`config.mk`:
```
export PLATFORM = ihp-sg13g2
export DESIGN_NAME = pc_stack_unit
export DESIGN_NICKNAME = d
export VERILOG_FILES = /design/src/rtl/pc_pkg.sv /design/src/rtl/pc_stack_ret_stack.sv /design/src/rtl/pc_stack_unit.sv
export SDC_FILE = /design/constraint.sdc
export NUM_CORES = 1
export LEC_CHECK = 0
export BUFFER_PORTS_ARGS = -buffer_cell sg13g2_buf_2
export CAP_MARGIN = 20
export CORE_MARGIN = 20
export CORE_UTILIZATION = 35
export DETAILED_ROUTE_END_ITERATION = 6
export SLEW_MARGIN = 20
export SYNTH_ARGS = -nofsm -noshare
export SYNTH_HDL_FRONTEND = slang
export SYNTH_SLANG_ARGS = --single-unit
```
`constraint.sdc`:
```
create_clock -name clk -period 2.1 [get_ports clk]
set_input_delay 0.42 -clock clk [delete_from_list [all_inputs] [get_ports clk]]
set_output_delay 0.42 -clock clk [all_outputs]
set_load 0.01 [all_outputs]
```
`src/rtl/pc_pkg.sv`:
```
// Shared types for the program-counter stage: next-PC select encoding and address type.
package pc_pkg;

    localparam int unsigned PC_ADDR_W = 12;

    typedef logic [PC_ADDR_W-1:0] addr_t;

    typedef enum logic [1:0] {
        PC_SEQ = 2'b00,
        PC_RET = 2'b01,
        PC_JMP = 2'b10,
        PC_BR  = 2'b11
    } pc_sel_e;

endpackage

```
`src/rtl/pc_stack_ret_stack.sv`:
```
// Return-address LIFO. Top entry is read combinationally from index sp-1.
// A simultaneous push and pop leaves the stack untouched.
module ret_stack #(
    parameter int unsigned DEPTH = 8,
    parameter int unsigned W     = 12,
    localparam int unsigned SP_W  = $clog2(DEPTH) + 1,
    localparam int unsigned IDX_W = $clog2(DEPTH)
) (
    input  logic            clk,
    input  logic            rst,
    input  logic            push,
    input  logic            pop,
    input  logic [W-1:0]    wr_data,
    output logic [SP_W-1:0] sp,
    output logic            full,
    output logic            empty,
    output logic [W-1:0]    top
);

    logic [W-1:0]     mem_q [DEPTH];
    logic [W-1:0]     mem_d [DEPTH];
    logic [SP_W-1:0]  sp_q, sp_d;
    logic [IDX_W-1:0] wr_idx, rd_idx;

    assign wr_idx = sp_q[IDX_W-1:0];
    // Wraps to DEPTH-1 when empty; the value is unused in that case.
    assign rd_idx = IDX_W'(sp_q - 1'b1);

    assign empty = (sp_q == '0);
    assign full  = (sp_q == SP_W'(DEPTH));
    assign sp    = sp_q;
    assign top   = mem_q[rd_idx];

    always_comb begin
        sp_d  = sp_q;
        mem_d = mem_q;
        if (push && !pop && !full) begin
            mem_d[wr_idx] = wr_data;
            sp_d          = sp_q + 1'b1;
        end else if (pop && !push && !empty) begin
            sp_d = sp_q - 1'b1;
        end
    end

    always_ff @(posedge clk) begin
        if (rst) begin
            sp_q <= '0;
        end else begin
            sp_q <= sp_d;
        end
    end

    // Storage is deliberately not reset; sp alone defines validity.
    always_ff @(posedge clk) begin
        mem_q <= mem_d;
    end

endmodule

```
`src/rtl/pc_stack_unit.sv`:
```
// PC register, next-PC mux and sticky stack error flags around the return stack.
// All outputs come from registers; no input reaches an output combinationally.
module pc_stack_unit
    import pc_pkg::*;
#(
    parameter int unsigned          ADDR_W   = 12,
    parameter int unsigned          OFF_W    = 8,
    parameter int unsigned          DEPTH    = 8,
    parameter logic [ADDR_W-1:0]    RESET_PC = '0
) (
    input  logic                     clk,
    input  logic                     rst,
    input  logic                     hold,
    input  logic [1:0]               pc_state,
    input  logic                     push,
    input  logic                     pop,
    input  logic [ADDR_W-1:0]        jmp_addr,
    input  logic [OFF_W-1:0]         br_offset,
    output logic [ADDR_W-1:0]        pc,
    output logic [$clog2(DEPTH):0]   sp,
    output logic                     stack_empty,
    output logic                     stack_full,
    output logic                     ovf_err,
    output logic                     unf_err
);

    pc_sel_e           sel;
    logic [ADDR_W-1:0] pc_q, pc_d;
    logic [ADDR_W-1:0] pc_inc, br_ext, stk_top;
    logic              ovf_q, ovf_d;
    logic              unf_q, unf_d;
    logic              stk_push, stk_pop;
    logic              illegal;

    assign sel     = pc_sel_e'(pc_state);
    assign pc_inc  = pc_q + 1'b1;
    assign br_ext  = ADDR_W'($signed(br_offset));
    assign illegal = push && pop;

    ret_stack #(
        .DEPTH (DEPTH),
        .W     (ADDR_W)
    ) u_ret_stack (
        .clk     (clk),
        .rst     (rst),
        .push    (stk_push),
        .pop     (stk_pop),
        .wr_data (pc_inc),
        .sp      (sp),
        .full    (stack_full),
        .empty   (stack_empty),
        .top     (stk_top)
    );

    always_comb begin
        pc_d     = pc_q;
        ovf_d    = ovf_q;
        unf_d    = unf_q;
        stk_push = 1'b0;
        stk_pop  = 1'b0;
        if (!hold) begin
            case (sel)
                PC_SEQ: pc_d = pc_inc;
                PC_JMP: pc_d = jmp_addr;
                PC_BR:  pc_d = pc_inc + br_ext;
                PC_RET: pc_d = stack_empty ? pc_inc : stk_top;
            endcase
            stk_push = push && !pop;
            stk_pop  = pop && !push;
            if (stk_push && stack_full) ovf_d = 1'b1;
            if (stk_pop && stack_empty) unf_d = 1'b1;
            // A push+pop decode is treated as garbage: it raises no flag at all.
            if ((sel == PC_RET) && stack_empty && !illegal) unf_d = 1'b1;
        end
    end

    always_ff @(posedge clk) begin
        if (rst) begin
            pc_q  <= RESET_PC;
            ovf_q <= 1'b0;
            unf_q <= 1'b0;
        end else begin
            pc_q  <= pc_d;
            ovf_q <= ovf_d;
            unf_q <= unf_d;
        end
    end

    assign pc      = pc_q;
    assign ovf_err = ovf_q;
    assign unf_err = unf_q;

endmodule
```
==> Yosys cells after proc, flatten, opt, wreduce, memory -nomap -nowiden <==
Cells that the tools add are included.
{ "word_totals": {"reg_bits": 114, "latchBits": 0, "ram_bits": 0, "romBits": 0, "output_inout_bits": 20, "mem_count": 0} }
{ "classes": {"n_addsub": 4, "mul": 0, "div_mod_pow": 0, "n_lt_le_gt_ge": 3, "eq_ne": 4, "n_shift": 0, "n_mux": 14, "n_bitwise": 3, "n_reduce_logical": 25} }
{ "op_table": {"columns": ["operator", "count"], "rows": [
  ["$bwmux W96", 1],
  ["$mux W12", 4],
  ["$pmux W12 S4", 1],
  ["$bmux W12 S3", 1],
  ["$demux W12 S3", 1],
  ["$add A12 B1 Y12 const B", 1],
  ["$add A12 B12 Y12", 1],
  ["$logic_and A1 B1 Y1", 12],
  ["$ge A4 B4 Y1 const B", 2],
  ["$mux W4", 2],
  ["$not A3 Y4", 2],
  ["$logic_not A1 Y1", 7],
  ["$add A4 B1 Y4 const B", 1],
  ["$eq A2 B2 Y1 const B", 2],
  ["$eq A4 B4 Y1 const B", 1],
  ["$logic_not A4 Y1", 1],
  ["$lt A4 B1 Y1 const B", 1],
  ["$mux W1", 4],
  ["$reduce_and A2 Y1", 2],
  ["$reduce_bool A2 Y1", 2],
  ["$sub A4 B1 Y4 const B", 1],
  ["$eq A2 B1 Y1 const B", 1],
  ["$logic_not A2 Y1", 1],
  ["$not A1 Y1", 1]
]} }

==> Longest topological paths before layout <==
{ "logic_depth": {"ltp_word": 8, "ltp_mapped": 13, "ltp_nobuf": 9} }

==> Hierarchy <==
A second synthesis with hierarchy kept.
{ "unflattened": {"hier_cells": 677, "hier_area_um2": 12244.7} }
{ "modules_own_cells": {"columns": ["mod", "instances", "cells_each", "area_per_inst_um2", "seq_area_each_um2"], "rows": [
  ["ret_stack", 1, 408, 8969.9, 4898.9],
  ["pc_stack_unit", 1, 269, 3274.8, 685.8]
]} }

==> Worst setup path before layout <==
OpenSTA, ideal clock, no wires.
{ "synth_timing": {"kind": "input to register", "startpoint": "in br_offset[1]", "endpoint": "reg pc_q[7], in the netlist pc[7]", "setup_time_ps": 138, "t_arrival_ps": 1895, "setup_slack_ps": 67, "stages": 12, "cell_sequence": "buf_8 > o21ai_1 > a221oi_1 > a221oi_1 > or4_1 > buf_4 > a221oi_1 > and2_1 > buf_8 > xnor2_1 > mux2_1 > a221oi_1"} }
{ "synth_via": {"elab_chain_len": 2} }
{ "synth_lines": {"columns": ["element", "line", "rtl"], "rows": [
  ["start: declaration", "pc_stack_unit.sv:18", "input logic [OFF_W-1:0] br_offset,"],
  ["$add A12 B12 Y12", "pc_stack_unit.sv:65", "PC_BR: pc_d = pc_inc + br_ext;"],
  ["$pmux W12 S4", "pc_stack_unit.sv:62", "case (sel)"],
  ["end signal: assignment", "pc_stack_unit.sv:83", "pc_q <= pc_d;"],
  ["end: declaration", "pc_stack_unit.sv:28", "logic [ADDR_W-1:0] pc_q, pc_d;"]
]} }
No other way between the ends.
A chain may end at the register's enable or synchronous reset.

==> Worst setup path in the final report <==
{ "layout_timing": {"startpoint": "reg pc_q[2], in the netlist pc[2]", "endpoint": "reg pc_q[9], in the netlist pc[9]"} }
{ "layout_via": {"elab_chain_len": 3, "word_cells_on_any_way": 4, "cone_classes": "2 x add/sub; 2 x mux"} }
{ "layout_lines": {"columns": ["element", "line", "rtl"], "rows": [
  ["$add A12 B1 Y12 (*)", "pc_stack_unit.sv:36", "assign pc_inc = pc_q + 1'b1;"],
  ["$add A12 B12 Y12 / $mux W12 (equally long branches)", "pc_stack_unit.sv:65, pc_stack_unit.sv:66", null],
  ["$pmux W12 S4 (*)", "pc_stack_unit.sv:62", null]
]} }
Mark *: on every way between the ends. The rest lies on a longest branch, timed or not.

==> results.py <==
metrics = {
    "status": {
        "status": "finished with violations",
        "violations": "max-fanout violations",
    },
    "floorplanning": {
        "die_h_um": 221.3,
        "n_tap_cell": 0,
        "initial_core_util_pct": 35.80,
        "die-area_mm2": 0.04899,
        "rows": 47,
        "die_w_um": 221.3,
        "core_mm2": 0.03215,
        "ios": 47,
    },
    "final_layout": {
        "drive_gt1_share_pct": 11.53,
        "fin_nets": 943,
        "num_antenna_cells": 0,
        "area_growth_pct": 25.02,
    },
    "yosys": {
        "yosys_most_used_dff": "dfrbpq_1",
        "synth_common_cells": "114 x dfrbpq_1, 80 x a21oi_1, 77 x nand2_1",
        "yosys.cell_count.top_type": "dfrbpq_1",
        "synth.avg_cell_area_um2": 16.68,
        "synth_top_area_share_pct": 48.53,
        "synth_top_area_cell": "dfrbpq_1",
        "synth.top_cells.by_area": "dfrbpq_1 49%, a21oi_1 6.3%, mux4_1 6.0%",
        "synth_cell_types": 32,
        "yosysWarnings": 1,
        "netlist_instances": 690,
        "synth.cell_area_mm2": 0.01151,
        "ys_seq_elements": 114,
        "ys_seq_area_share_pct": 48.53,
    },
    "setup_path": {
        "worstPathMaxFanout": 7,
        "crit_chain": "buf_2 > and3_1 > a221oi_1 > buf_2 > a221oi_1 > or4_1 > a221oi_1 > and2_2 > buf_1 > a221oi_1 > mux2_1 > nand2_1",
        "crit_slowest_cell": "dfrbpq_1",
        "timing.critical_path.mode_cell": "a221oi_1",
        "cp-end-kind": "flip-flop",
        "worstSetupStartpointType": "flip-flop",
        "critical_path.max_stage_delay_ns": 0.25,
        "crit_type": "reg2reg",
        "crit_family": "compound AO/OA/AOI/OAI gates",
        "cp.required_ns": 2.35,
        "worstPathArrival_ns": 2.21,
        "path_buf_inv": 3,
    },
    "clock_network": {
        "cts_num_sinks": 114,
        "root_buffer": "buf_8",
        "clk_pin_slew_worst_paths_ns": 0.02,
        "clock_latency_ns": 0.37,
        "cts_tree": "done",
        "htreeDepth": 5,
        "postCtsHoldBufs": 0,
        "cts_buffers": 49,
        "cts_buffer_depth": 3,
    },
    "placed_design": {
        "io_buffers": 46,
        "gp_congestion": 0.4547,
        "dp_hpwl_um": 16780,
    },
    "timing": {
        "hold_viol": 0,
        "worstMarginPinSlew_ns": 0.4639,
        "fmax_mhz": 510.3,
        "drv_slew": 0,
        "finClkSkew_ns": 0.006010,
        "drv_fanout": 1,
        "period_minus_slack_ns": 1.960,
        "finalCritPeriodShare_pct": 93.32,
        "setup_tns_ns": 0,
        "setup_viol_count_final": 0,
        "slew_headroom_pct": 81.50,
    },
    "global_route": {
        "overflow": 0,
        "antenna_found_initial": 0,
        "grt_max_degree": 17,
        "grt_use_total_pct": 6.174,
        "grt_pass1_vias": 5400,
        "grt_pass1_wl_um": 34960,
    },
    "hold_path": {
        "min_path_type": "in2reg",
    },
    "drt": {
        "num_vias": 5398,
        "dr.pass1.iters": 4,
        "drt_wl_total_um": 22700,
        "antenna_left": 0,
        "post_drt_wl_per_cell_um": 24.46,
        "drc": 0,
        "drt_iter0_drc": 200,
        "viasPerCell": 5.817,
    },
    "flow_run": {
        "drv_cap": 0,
    },
    "power": {
        "p_total_mw": 7.300,
        "p_leak_nw": 1197,
        "ir_worst_vdd_mv": 12.26,
        "powerDensity_mw_per_mm2": 507.4,
    },
}
==> power breakdown <==
part	internal (mW)	switching, mW
clock	2.27	0.881
sequential	3.37	0.117
combinational	0.303	0.361
total	5.94	1.36
==> path summary, 6_finish.rpt <==
kind / from / cells after the start / endpoint / slack [ns]
worst max register to register: pc[2] / 12 / pc[9] / 0.14
worst min register to register: u_ret_stack.mem_q[17] / 2 / u_ret_stack.mem_q[17] / 0.28
worst min-delay path: rst / 2 / pc[7] / 0.24
worst max-delay path: pc[2] / 12 / pc[9] / 0.14
==> flip-flops by register name (all words and copies together), names as in the netlist <==
register	cells
u_ret_stack.mem_q	96
unf_err	1
ovf_err	1
u_ret_stack.sp	4
pc	12
==> timing repair <==
action / CTS / global route
endpoints found under the setup margin: 0 / 5
setup buffers: 0 / 6
gates resized for setup: 0 / 2
==> cell families (layout without fill, tap and decap cells) <==
kind of cell | Yosys count | count (layout) | share of synthesized area, %
buffers and inverters | 93 | 218 | 6.322
multiplexers | 40 | 40 | 9.428
AO/OA/AOI/OAI | 188 | 188 | 16.21
flip-flops | 114 | 114 | 48.53
AND/OR/NAND/NOR | 226 | 226 | 15.92
XOR/XNOR | 28 | 28 | 3.531
other | 1 | 114 | 0.06306
==> metrics by stage <==
step	util [%]	area [µm²]	hold WS (ns)	setup slack, ns	cells
floorplan	-	12330	0.2603	0.06742	803
global route	44.75	14390	0.2225	-0.01783	928
CTS	44.58	14330	0.2123	0.04608	922
global placement	39.66	12750	0.2717	-0.05458	859
detailed placement	39.66	12750	0.2756	-0.1073	859
finish	44.75	14390	0.2382	0.1403	928
==> layout by cell type (no fill, tap or decap), drive strengths merged, types with 25 or more instances in the layout <==
master and n:
o21ai 75, buf 182, a221oi 25, a21oi 81, nor2 76, tiehi 114, inv 36, nand2 77
dfrbpq 114
==> final cells by class <==
cell class              count  area (µm²)
multi-input cells         482        5191
inverters                  22       119.8
clock inverters            14       76.20
tie cells                 114       827.4
clock buffers              49        1504
repair buffers            133        1085
fillers                  1896       17760
flip-flops and latches    114        5585
==> metal layers <==
metal	wire length, µm	part of all wire (%)	vias to the layer above	GRT usage [%]
Metal2	11920	53	2442	14.98
Metal3	10340	46	94	10.22
Metal4	435	1.9	0	0
Metal5	0	0	-	0
Metal1	-	-	2862	-
Note: power is estimated with default switching activity, not from simulation.
